$ cat src/rtl/scaler_pkg.sv
// Shared constants for the scaler line-buffer path: bus widths,
// read-controller state encoding and the default 720p line length.
package scaler_pkg;

  localparam int ADDR_W     = 11;
  localparam int DATA_W     = 8;
  localparam int FIFO_DEPTH = 2;

  typedef logic [1:0] state_t;

  localparam state_t ST_IDLE  = 2'd0;
  localparam state_t ST_READ  = 2'd1;
  localparam state_t ST_DRAIN = 2'd2;

  localparam logic [ADDR_W-1:0] LINE_LEN_720P = 11'd1280;

endpackage

$ cat src/rtl/pp_line_reader_sync_fifo2.sv
// Two-entry synchronous FIFO. The head entry is always visible on
// head, and count reports occupancy so the producer can throttle itself.
// Push and pop in the same cycle are allowed.
module sync_fifo2 #(
  parameter int W = 9
) (
  input  logic         clk,
  input  logic         reset,
  input  logic         push,
  input  logic [W-1:0] push_data,
  input  logic         pop,
  output logic [W-1:0] head,
  output logic [1:0]   count
);

  logic [W-1:0] slots [2];
  logic         wr_ptr;
  logic         rd_ptr;

  assign head = slots[rd_ptr];

  // Storage, pointers and occupancy; the producer never pushes into a full FIFO
  always_ff @(posedge clk or posedge reset) begin
    if (reset) begin
      slots[0] <= '0;
      slots[1] <= '0;
      wr_ptr   <= 1'b0;
      rd_ptr   <= 1'b0;
      count    <= 2'd0;
    end else begin
      if (push) begin
        slots[wr_ptr] <= push_data;
        wr_ptr        <= ~wr_ptr;
      end
      if (pop) begin
        rd_ptr <= ~rd_ptr;
      end
      count <= count + {1'b0, push} - {1'b0, pop};
    end
  end

endmodule

$ cat src/rtl/pp_line_reader.sv
// Read side of the ping-pong line buffer. A falling edge on the writer's
// we marks a finished line; the finished line is then read out of the
// synchronous RAM and streamed downstream over valid/ready. A 2-entry
// FIFO soaks up the one-cycle RAM latency when downstream stalls.
module pp_line_reader import scaler_pkg::*; #(
  parameter int ADDR_W     = scaler_pkg::ADDR_W,
  parameter int DATA_W     = scaler_pkg::DATA_W,
  parameter int FIFO_DEPTH = scaler_pkg::FIFO_DEPTH
) (
  input  logic              clk,
  input  logic              reset,
  input  logic [ADDR_W-1:0] line_len,
  input  logic              wr_we,
  output logic              re,
  output logic [ADDR_W-1:0] raddr,
  input  logic [DATA_W-1:0] rdata,
  output logic              m_valid,
  output logic [DATA_W-1:0] m_data,
  output logic              m_last,
  input  logic              m_ready,
  output logic              busy,
  output logic              overrun,
  output logic              overrun_sticky
);

  logic              we_prev;
  logic              done;
  logic [1:0]        state;
  logic              pending;
  logic [ADDR_W-1:0] len;
  logic [ADDR_W-1:0] cnt;
  logic              inflight;
  logic              inflight_last;
  logic [DATA_W:0]   fifo_head;
  logic [1:0]        fifo_count;
  logic              pop;
  logic [2:0]        committed;
  logic              last_issue;
  logic              drain_exit;

  assign done = we_prev & ~wr_we;

  assign m_valid = (fifo_count != 2'd0);
  assign pop     = m_valid & m_ready;
  assign m_data  = fifo_head[DATA_W-1:0];
  assign m_last  = m_valid & fifo_head[DATA_W];
  assign busy    = (state != ST_IDLE);

  // Entries that will be held after this cycle: stored plus in flight, minus the one leaving
  assign committed  = {1'b0, fifo_count} + {2'b00, inflight} - {2'b00, pop};
  assign re         = (state == ST_READ) && (committed < 3'(FIFO_DEPTH));
  assign raddr      = re ? cnt : '0;
  assign last_issue = re && (cnt == len - ADDR_W'(1));
  assign drain_exit = (state == ST_DRAIN) && !inflight && (fifo_count == {1'b0, pop});

  // Remember the previous we so its falling edge can be seen
  always_ff @(posedge clk or posedge reset) begin
    if (reset) begin
      we_prev <= 1'b0;
    end else begin
      we_prev <= wr_we;
    end
  end

  // Line sequencing: start on a completion, issue reads, then drain the FIFO
  always_ff @(posedge clk or posedge reset) begin
    if (reset) begin
      state   <= ST_IDLE;
      pending <= 1'b0;
      len     <= '0;
      cnt     <= '0;
    end else begin
      case (state)
        ST_IDLE: begin
          if (done || pending) begin
            pending <= 1'b0;
            if (line_len != '0) begin
              len   <= line_len;
              cnt   <= '0;
              state <= ST_READ;
            end
          end
        end
        ST_READ: begin
          if (re) begin
            cnt <= cnt + ADDR_W'(1);
            if (last_issue) begin
              state <= ST_DRAIN;
            end
          end
        end
        ST_DRAIN: begin
          if (done) begin
            pending <= 1'b1;
          end
          if (drain_exit) begin
            state <= ST_IDLE;
          end
        end
        default: begin
          state <= ST_IDLE;
        end
      endcase
    end
  end

  // A completion while lines are still being read means the writer lapped us
  always_ff @(posedge clk or posedge reset) begin
    if (reset) begin
      overrun        <= 1'b0;
      overrun_sticky <= 1'b0;
    end else begin
      overrun        <= done && (state == ST_READ);
      overrun_sticky <= overrun_sticky | (done && (state == ST_READ));
    end
  end

  // Track the read whose data arrives from the RAM this cycle
  always_ff @(posedge clk or posedge reset) begin
    if (reset) begin
      inflight      <= 1'b0;
      inflight_last <= 1'b0;
    end else begin
      inflight      <= re;
      inflight_last <= last_issue;
    end
  end

  sync_fifo2 #(
    .W(DATA_W + 1)
  ) u_fifo (
    .clk      (clk),
    .reset    (reset),
    .push     (inflight),
    .push_data({inflight_last, rdata}),
    .pop      (pop),
    .head     (fifo_head),
    .count    (fifo_count)
  );

endmodule

$ cat config.mk
export PLATFORM = asap7
export DESIGN_NAME = pp_line_reader
export DESIGN_NICKNAME = d
export VERILOG_FILES = /design/src/rtl/scaler_pkg.sv /design/src/rtl/pp_line_reader_sync_fifo2.sv /design/src/rtl/pp_line_reader.sv
export SDC_FILE = /design/constraint.sdc
export NUM_CORES = 1
export LEC_CHECK = 0
export BUFFER_PORTS_ARGS = -buffer_cell BUFx2_ASAP7_75t_R
export CAP_MARGIN = 40
export CORE_MARGIN = 2
export CORE_UTILIZATION = 55
export CORNER = TC
export DETAILED_ROUTE_END_ITERATION = 16
export GPL_TIMING_DRIVEN = 0
export PLACE_DENSITY = 0.79
export SETUP_SLACK_MARGIN = 30.0
export SYNTH_ARGS = -nofsm -noshare
export SYNTH_HDL_FRONTEND = slang
export SYNTH_SLANG_ARGS = --single-unit
export TNS_END_PERCENT = 30
$ cat constraint.sdc
# times in ps, capacitances in fF
create_clock -name clk -period 590 [get_ports clk]
set_input_delay 88.5 -clock clk [delete_from_list [all_inputs] [get_ports clk]]
set_output_delay 88.5 -clock clk [all_outputs]
set_load 2 [all_outputs]
==> results of run 1 <==
-- registers in the layout, summed over array words and instances (netlist names) --
name and cells:
u_fifo.slots 18, we_prev 1, u_fifo.wr_ptr 1, inflight 1, state 2, overrun 1
u_fifo.rd_ptr 1, overrun_sticky 1, pending 1, u_fifo.count 2, cnt 11, len 11
inflight_last 1
-- power by group --
group          switching (mW)  internal (mW)
Clock                  0.0344         0.0163
Sequential             0.0425          0.161
Combinational           0.157          0.174
Total                   0.234          0.351
-- metrics by stage --
stage	total power, mW	setup WS, ps	utilization	instances
2_1_floorplan	0.477	286	-	355
3_3_place_gp	0.535	232	0.672	466
3_5_place_dp	0.539	233	0.677	467
4_1_cts	0.588	189	0.686	475
5_1_grt	0.608	173	0.686	475
6_report	0.585	188	0.686	475
-- logic make-up after synthesis --
family          after synthesis
compound gates               68
xor+xnor                     18
buf+inv                      47
flops                        52
other cells                   1
simple gates                118
-- routing by layer --
metal	routed length (um)	track usage	vias to the layer above
M3	435	0.136	138
M5	28	0.0164	2
M7	0	0	-
M1	-	-	1177
M6	0	0	0
M4	65	0.0201	27
M2	309	0.125	1720
-- cells in the final DEF, fill, tap and decap left out, types with 2 or more instances in the layout --
cell / Yosys / layout
AND2x2_ASAP7_75t_R: 14 / 14
AND3x1_ASAP7_75t_R: 23 / 23
AND4x1_ASAP7_75t_R: 4 / 4
AND5x1_ASAP7_75t_R: 4 / 4
AO21x1_ASAP7_75t_R: 10 / 10
AOI21x1_ASAP7_75t_R: 4 / 4
BUFx2_ASAP7_75t_R: 9 / 61
BUFx3_ASAP7_75t_R: 3 / 3
DFFASRHQNx1_ASAP7_75t_R: 52 / 52
INVx1_ASAP7_75t_R: 33 / 32
NAND2x1_ASAP7_75t_R: 45 / 45
NAND3x1_ASAP7_75t_R: 2 / 2
NOR2x1_ASAP7_75t_R: 5 / 5
OA211x2_ASAP7_75t_R: 4 / 4
OA21x2_ASAP7_75t_R: 39 / 39
OAI21x1_ASAP7_75t_R: 3 / 3
OR2x2_ASAP7_75t_R: 2 / 2
OR3x1_ASAP7_75t_R: 9 / 9
OR4x1_ASAP7_75t_R: 7 / 7
TIEHIx1_ASAP7_75t_R: 1 / 52
XNOR2x2_ASAP7_75t_R: 8 / 8
XOR2x2_ASAP7_75t_R: 10 / 10
-- path summary, 6_finish.rpt --
path                                   endpoint  slack (ps)       startpoint  depth (start not counted)
worst min register to register  u_fifo.slots[0]          67  u_fifo.slots[0]                          2
max in group asynchronous       u_fifo.count[1]         459            reset                          3
worst max register to register    inflight_last         296           len[0]                          6
worst min-delay path                    we_prev          21            wr_we                          1
min in group asynchronous               we_prev          46            reset                          2
worst max-delay path                         re         188  u_fifo.count[0]                          6
-- cell type report --
cell class              count  area share
repair buffers             48      0.0718
plain buffers              14      0.0226
flip-flops and latches     52       0.378
clock buffers               6      0.0103
inverters                  33      0.0279
tie cells                  52      0.0436
multi-input cells         204       0.407
well taps                  64      0.0358
clock inverters             2     0.00335
==> flow_summary.toml, run 1 <==
[cts]
cts.path.max_buffers = 2
worst_setup_hold_path_clk_slew_ps = 51
post_cts_resize_count = 0
numCtsBuffers = 5
cts_root_buf = "BUFx2_ASAP7_75t_R"
cts.repair_timing.setup_buffer_count = 0
hold_buffers = 0
tritoncts_num_sinks = 52
htreeDepth = 2
clkLatencyLatePin_ps = 61
tritoncts_clock_tree = "built"

[route]
postRouteAntennaNets = 0
drt_drc_violations_left = 0
detail_route.iter0.violations = 104
drt_pre_antenna_iters = 4
dr_total_vias = 3064
drt-wirelength-per-cell_um = 1.76
detailed_route_wire_length_um = 838
vias_per_cell = 6.45

[critical_path]
critical_path_required_ps = 501
crit_path_start_kind = "flip-flop"
arrival_ps = 313
critPathMaxFanout = 8
timing.critical_path.cells = "OA21x2, AO21x1, BUFx3, NAND2x1, INVx1, BUFx2"
worst-setup-path-type = "flip-flop to output port"
critical_path.max_stage_delay_ps = 86
worstPathBufferInverterCount = 3
timing.critical_path.slowest_stage_cell = "DFFASRHQNx1_ASAP7_75t_R"
worst_setup_path_end_kind = "output port"
cpLargestDelayFamily = "flip-flops"

[sta]
fmaxAchievable_mhz = 2490
final_max_slew_violation_count = 0
rsz0062_at_grt = "false"
timing.max_slew.rel_slack = 0.614
finalHoldViolations = 0
number_of_endpoints_failing_setup_at_the_final_stage = 0
worstMarginPinSlew_ps = 124
hold_slack_ps = 20.7
period_minus_slack_ps = 402
finClkSkew_ps = 8.28
fin_crit_sh = 0.681
fin_setup_tns_ps = 0

[logic_synthesis]
post-synth-top-count-cell = "DFFASRHQNx1_ASAP7_75t_R"
synth_seq_area_share = 0.452
ys_warnings = 1
synth.cells.most_frequent = "DFFASRHQNx1_ASAP7_75t_R (52), NAND2x1_ASAP7_75t_R (45), OA21x2_ASAP7_75t_R (39), INVx1_ASAP7_75t_R (33), AND3x1_ASAP7_75t_R (23)"
largest_family_of_logic_cells_by_synthesized_area = "simple AND/OR/NAND/NOR gates"
synth_async_sr_flop_share = 1.00
netlist_area_um2 = 43.6
synth_xor_xnor_area_share = 0.0662
synth_top_cell_by_area = "DFFASRHQNx1_ASAP7_75t_R"
synthCells = 304
compound_gate_fraction_of_synth_area = 0.170
total_of_flip_flops_plus_latches_after_synthesis = 52
synth.area.top_cells = "DFFASRHQNx1_ASAP7_75t_R (45%), OA21x2_ASAP7_75t_R (9.1%), NAND2x1_ASAP7_75t_R (9.0%)"
post_synth_fa_ha_maj_area_fraction = 0
area_share_of_and_or_nand_nor_cells_after_synthesis = 0.251
netlist.area_leader.share = 0.452
syn_avg_cell_area_um2 = 0.143
synth_ff_type = "DFFASRHQNx1_ASAP7_75t_R"
number_of_different_library_cells_in_the_post_synthesis_netlist = 35

[floorplan]
ios = 48
floorplan.rows = 32
initial_core_util = 0.573
die_height_um = 12.9
chipWidth_um = 12.9
floorplan.die_area_um2 = 166
placeableCoreArea_um2 = 76.0

[placed_design]
placed_area_um2 = 51.5
detailed_place_hpwl_um = 667
port_buffers = 47
place_congestion = 0.550

[grt]
grt_use_total = 0.0616
grt_first_pass_wirelength_um = 1340
grt_overflow = 0
grt_max_degree = 28
number_of_global_route_vias_before_repair = 2761

[finish]
multi_input_comb_area_um2 = 21.2
design_area_final_um2 = 52.2
nFillCells = 441
final_layout_size_suffix_gt1_frac = 0.377
antenna-diode-count = 0
design.final.nets = 433
flow.area_growth_from_synthesis_pct = 19.7
regArea_um2 = 19.7

[pwr]
power_density_nw_per_um2 = 11200
static-leakage-power_nw = 35.8
peakVddDrop_mv = 2.69

[job]
max_cap_violations = 0

[outcome]
outcome = "completed"

[worst_hold_path]
holdCritPathClass = "input port to flip-flop"
No activity file was read; power rests on OpenSTA's default activity.
==> run 2, diff against run 1 <==
--- a/config.mk
+++ b/config.mk
@@ -8,7 +8,7 @@
 export BUFFER_PORTS_ARGS = -buffer_cell BUFx2_ASAP7_75t_R
 export CAP_MARGIN = 40
 export CORE_MARGIN = 2
-export CORE_UTILIZATION = 55
+export CORE_UTILIZATION = 52
 export CORNER = TC
 export DETAILED_ROUTE_END_ITERATION = 16
 export GPL_TIMING_DRIVEN = 0
==> constraint.sdc (replaced) <==
# times in ps, capacitances in fF
create_clock -name clk -period 360 [get_ports clk]
set_input_delay 54 -clock clk [delete_from_list [all_inputs] [get_ports clk]]
set_output_delay 54 -clock clk [all_outputs]
set_load 2 [all_outputs]
==> run 2 against run 1 <==
Combinational power is 73% higher. Critical path depth stayed put. Core utilization down 2.8 points. Count of clock-buffer cells in the layout unchanged. Routed wire length down 0.12%. Non-clock buffer count is 7 higher. Sequential power up 63%. Global-route usage shrank 0.36 points. Clock skew shrank 1.6 ps. First-iteration DRC count is 39% lower. Hold slack lost 12 ps. Critical endpoint is now raddr[3].
==> flow_summary.toml, run 2 (synthesis gave the netlist of run 1 again) <==
[floorplan]
ios = 48
placeableCoreArea_um2 = 80.8
initial_core_util = 0.539
floorplan.die_area_um2 = 173
die_height_um = 13.2
floorplan.rows = 33
chipWidth_um = 13.2

[critical_path]
critPathMaxFanout = 10
setup.worst_path.start = "u_fifo.count[0]"
worst-setup-path-type = "flip-flop to output port"
reg2reg_from = "len[1]"
timing.critical_path.slowest_stage_cell = "DFFASRHQNx1_ASAP7_75t_R"
regToRegEndpoint = "state[1]"
worstPathBufferInverterCount = 3
crit_path_start_kind = "flip-flop"
worst_setup_path_end_kind = "output port"
critical_path_required_ps = 306
cpLargestDelayFamily = "flip-flops"
arrival_ps = 276
timing.critical_path.cells = "OA21x2, AO21x1, BUFx6f, BUFx12f, AND3x1, BUFx2"
worst-r2r-cell-count = 7
r2r_slack_ps = 70
critical_path.max_stage_delay_ps = 76

[sta]
fmaxAchievable_mhz = 3030
final_max_slew_violation_count = 0
number_of_endpoints_failing_setup_at_the_final_stage = 0
finalHoldViolations = 0
fin_setup_tns_ps = 0
hold_slack_ps = 8.24
timing.max_slew.rel_slack = 0.581
worstMarginPinSlew_ps = 134
rsz0062_at_grt = "true"
fin_crit_sh = 0.917
finClkSkew_ps = 6.69
period_minus_slack_ps = 330

[pwr]
p_int_mw = 0.599
share_comb_of_total_power = 0.581
net-switching-power_mw = 0.387
static-leakage-power_nw = 37.3
seq_power_share = 0.335
sw_frac_of_total = 0.393
final_total_pwr_mw = 0.986
power_density_nw_per_um2 = 18600
peakVddDrop_mv = 4.46
p_clk_frac = 0.083

[worst_hold_path]
hold_path_endpoint = "len[1]"
number_of_cells_traversed_by_the_worst_hold_path = 2
worst_hold_startpoint = "line_len[1]"
holdCritPathClass = "input port to flip-flop"

[cts]
worst_setup_hold_path_clk_slew_ps = 48
htreeDepth = 2
cts.path.max_buffers = 2
numCtsBuffers = 5
tritoncts_clock_tree = "built"
tritoncts_num_sinks = 52
clkLatencyLatePin_ps = 59
cts_root_buf = "BUFx2_ASAP7_75t_R"

[grt]
grt_max_degree = 30
grt_use_total = 0.0580
grt_overflow = 0
number_of_global_route_vias_before_repair = 2889
grt_first_pass_wirelength_um = 1360

[finish]
register_containing_the_most_flip_flops_in_the_final_layout = "u_fifo.slots"
largest_register_ffs = 18
final_common_cell = "BUFx2_ASAP7_75t_R"
final_layout_size_suffix_gt1_frac = 0.392
antenna-diode-count = 0
mostFrequentLayoutCells = "BUFx2_ASAP7_75t_R (58), DFFASRHQNx1_ASAP7_75t_R (52), TIEHIx1_ASAP7_75t_R (52)"
final_core_util = 0.657
design.final.nets = 440
flow.area_growth_from_synthesis_pct = 21.9
design_area_final_um2 = 53.1
layout_top_registers = "u_fifo.slots (18), cnt (11), len (11)"

[route]
m2Wirelength_um = 314
vias_per_cell = 6.17
detail_route.iter0.violations = 63
drt_pre_antenna_iters = 3
postRouteAntennaNets = 0
detailed_route_wire_length_um = 837
dr_wl_m4_um = 54
route.top_layer_used = "M5"
m3_wirelength_um = 445
dr_total_vias = 2987
drt-wirelength-per-cell_um = 1.73
drt_drc_violations_left = 0

[placed_design]
place_congestion = 0.544
port_buffers = 47
placed_area_um2 = 51.5
detailed_place_hpwl_um = 665

[outcome]
outcome = "completed"

[job]
max_cap_violations = 0
-- run 2: metal layers --
layer,global-route usage,up-vias
M1,-,1191
M5,0.0136,0
M4,0.0160,30
M2,0.119,1621
M6,0,0
M3,0.130,145
M7,0,-
-- run 2: how the worst max path moves through the flow --
stage | end | cells past startpoint
after floorplan | inflight_last | 7
after global routing | raddr[10] | 6
final | raddr[3] | 6
after CTS | raddr[6] | 6
after global placement | cnt[4] | 7
after detailed placement | cnt[4] | 7
-- run 2: per-stage QoR --
step / setup slack [ps] / cells
4_1_cts: 23.1 / 481
2_1_floorplan: 84.2 / 355
3_5_place_dp: 56.5 / 469
5_1_grt: 21.2 / 484
6_report: 30.0 / 484
3_3_place_gp: 57.3 / 468
-- run 2: layout make-up --
| cell class | instances | area (um2) |
|---|---|---|
| tie cells | 52 | 2.27 |
| well taps | 66 | 1.92 |
| repair buffers | 55 | 4.32 |
| fillers | 461 | 27.7 |
| plain buffers | 14 | 1.44 |
| flip-flops and latches | 52 | 19.7 |
| clock inverters | 2 | 0.175 |
| multi-input cells | 204 | 21.3 |
| inverters | 33 | 1.49 |
| clock buffers | 6 | 0.539 |
-- run 2: repair_timing --
action                                  CTS  global route
pin swaps                                 1             1
setup buffers                             3             3
endpoints found under the hold margin     1             0
endpoints found under the setup margin   12            14
gates cloned                              0             0
resized for setup                         8             3
hold buffers                              1             0
-- run 2: worst reg2reg max path, stage delays in order, from the launching register on --
cell	delay, ps
DFFASRHQNx1_ASAP7_75t_R	64
BUFx3_ASAP7_75t_R	26
AND4x1_ASAP7_75t_R	32
BUFx3_ASAP7_75t_R	28
AND4x1_ASAP7_75t_R	35
XNOR2x2_ASAP7_75t_R	39
AO221x1_ASAP7_75t_R	34
OAI21x1_ASAP7_75t_R	13
-- run 2: power by group through the flow --
stage	registers, mW	logic, mW	clock network (mW)
6_report	0.331	0.573	0.0822
5_1_grt	0.336	0.602	0.0876
2_1_floorplan	0.331	0.451	0
3_3_place_gp	0.339	0.535	0
3_5_place_dp	0.340	0.543	0
4_1_cts	0.331	0.569	0.0838
==> run 3, diff against run 2 <==
--- a/config.mk
+++ b/config.mk
@@ -5,14 +5,14 @@
 export SDC_FILE = /design/constraint.sdc
 export NUM_CORES = 1
 export LEC_CHECK = 0
-export BUFFER_PORTS_ARGS = -buffer_cell BUFx2_ASAP7_75t_R
 export CAP_MARGIN = 40
 export CORE_MARGIN = 2
-export CORE_UTILIZATION = 52
+export CORE_UTILIZATION = 55
 export CORNER = TC
 export DETAILED_ROUTE_END_ITERATION = 16
+export DONT_BUFFER_PORTS = 1
 export GPL_TIMING_DRIVEN = 0
-export PLACE_DENSITY = 0.79
+export PLACE_DENSITY = 0.77
 export SETUP_SLACK_MARGIN = 30.0
 export SYNTH_ARGS = -nofsm -noshare
 export SYNTH_HDL_FRONTEND = slang
==> run 3 against run 2 <==
Die area down 3.8%. Global-route usage rose by 0.37 points. Via count down 1.9%. Hold slack worse by 1.9 ps. Clock power down 7.9%. Register-to-register slack got worse by 4 ps. Flip-flop and latch count unchanged. First-iteration DRC count up 4.8%. Largest cell class unchanged. Highest routed layer unchanged.
==> flow_summary.toml, run 3 (synthesis gave the netlist of run 1 again) <==
[route]
postRouteAntennaNets = 0
detailed_route_wire_length_um = 831
drt_pre_antenna_iters = 4
vias_per_cell = 6.44
drt-wirelength-per-cell_um = 1.83
detail_route.iter0.violations = 66
dr_total_vias = 2930
drt_drc_violations_left = 0

[sta]
period_minus_slack_ps = 318
worstMarginPinSlew_ps = 116
finalHoldViolations = 0
fin_crit_sh = 0.884
fmaxAchievable_mhz = 3140
post-route-worst-setup-slack_ps = 41.7
final_max_slew_violation_count = 0
fin_setup_tns_ps = 0
number_of_endpoints_failing_setup_at_the_final_stage = 0
rsz0062_at_grt = "false"
timing.max_slew.rel_slack = 0.638
finClkSkew_ps = 6.52

[cts]
worst_setup_hold_path_clk_slew_ps = 48
cts.path.max_buffers = 2
tritoncts_clock_tree = "built"
tritoncts_num_sinks = 52
cts_root_buf = "BUFx2_ASAP7_75t_R"
numCtsBuffers = 5
clkLatencyLatePin_ps = 60
htreeDepth = 2

[placed_design]
pre_cts_slack_ps = 72.4
place_congestion = 0.534
placed_area_um2 = 48.0
detailed_place_hpwl_um = 637
port_buffers = 0

[finish]
layout_top_registers = "u_fifo.slots (18), cnt (11), len (11)"
regArea_um2 = 19.7
nFillCells = 406
multi_input_comb_area_um2 = 21.4
antenna-diode-count = 0
final_layout_size_suffix_gt1_frac = 0.373
mostFrequentLayoutCells = "DFFASRHQNx1_ASAP7_75t_R (52), TIEHIx1_ASAP7_75t_R (52), NAND2x1_ASAP7_75t_R (44)"
register_containing_the_most_flip_flops_in_the_final_layout = "u_fifo.slots"
flow.area_growth_from_synthesis_pct = 17.2
design.final.nets = 413
design_area_final_um2 = 51.1
largest_register_ffs = 18

[critical_path]
setup.worst_path.start = "u_fifo.count[0]"
critical_path_required_ps = 306
critPathMaxFanout = 8
worst_setup_path_end_kind = "output port"
reg2reg_from = "len[0]"
worst-r2r-cell-count = 6
r2r_slack_ps = 66
worst-setup-path-type = "flip-flop to output port"
cp-endpoint = "raddr[5]"
regToRegEndpoint = "inflight_last"
crit_path_start_kind = "flip-flop"
arrival_ps = 264

[floorplan]
die_height_um = 12.9
ios = 48
floorplan.die_area_um2 = 166
placeableCoreArea_um2 = 76.0
initial_core_util = 0.573
chipWidth_um = 12.9
floorplan.rows = 32

[pwr]
p_clk_frac = 0.081
static-leakage-power_nw = 34.8
sw_frac_of_total = 0.404
net-switching-power_mw = 0.379
power_density_nw_per_um2 = 18400
seq_power_share = 0.353
peakVddDrop_mv = 4.28
p_int_mw = 0.560
share_comb_of_total_power = 0.566

[grt]
global_route.peak_usage_layer = "M3"
grt_use_total = 0.0617
grt_max_degree = 30
global_route.usage.m4 = 0.0210
number_of_global_route_vias_before_repair = 2740
grt_first_pass_wirelength_um = 1350
gr-usage-m2 = 0.127
grt_overflow = 0
grt_util_m3 = 0.131

[worst_hold_path]
holdCritPathClass = "input port to flip-flop"

[outcome]
outcome = "completed"

[job]
max_cap_violations = 0
-- run 3: cell count changes in the layout (fill, tap and decap cells not counted), sizes merged --
cell / previous run / this run
BUF: 75 / 48
-- run 3: layout make-up --
type | instances | area share
Multi-Input combinational cell | 204 | 0.419
Sequential cell | 52 | 0.386
Timing Repair Buffer | 28 | 0.0474
Tie cell | 52 | 0.0445
Tap cell | 64 | 0.0365
Inverter | 33 | 0.0288
Buffer | 14 | 0.0260
Clock buffer | 6 | 0.00856
Clock inverter | 2 | 0.00371
-- run 3: repair_timing --
item / 4_1_cts / 5_1_grt
hold buffers: 22 / 0
setup endpoints to repair: 10 / 11
setup buffers: 3 / 1
gates cloned: 0 / 1
hold endpoints to repair: 52 / 0
resized for setup: 3 / 17
pin swaps: 0 / 1
-- run 3: critical path, cell delays in order (launching register included) --
cell and delay (ps):
DFFASRHQNx1_ASAP7_75t_R 81, OA21x2_ASAP7_75t_R 34, AO21x1_ASAP7_75t_R 25, BUFx6f_ASAP7_75t_R 22, BUFx6f_ASAP7_75t_R 21, AND3x2_ASAP7_75t_R 21
-- run 3: layer usage --
layer	part of all wire	wire, um
M7	0	0
M6	0	0
M5	0.051	42
M4	0.083	69
M3	0.51	425
M2	0.35	293
-- run 3: worst min path at each step --
stage                start  endpoint  slack (ps)  cells past startpoint
5_1_grt              wr_we   we_prev           1                      2
2_1_floorplan        wr_we   we_prev          44                      0
3_5_place_dp         wr_we   we_prev          44                      0
6_report       line_len[3]    len[3]           6                      2
3_3_place_gp         wr_we   we_prev          44                      0
4_1_cts              wr_we   we_prev           5                      2
-- run 3: power groups by stage --
stage                     clock network, mW  logic [mW]  registers, mW
after detailed placement                  0       0.497          0.340
after CTS                            0.0768       0.516          0.331
after global routing                 0.0830       0.556          0.337
final                                0.0757       0.532          0.331
after global placement                    0       0.491          0.339
after floorplan                           0       0.451          0.331
-- run 3: through the flow --
step	total power [mW]	std cells	hold WS, ps	util
after global routing	0.976	455	1.00	0.672
after CTS	0.923	453	4.69	0.665
final	0.939	455	6.34	0.672
after floorplan	0.782	355	43.6	-
after global placement	0.830	419	43.8	0.627
after detailed placement	0.837	420	43.8	0.632
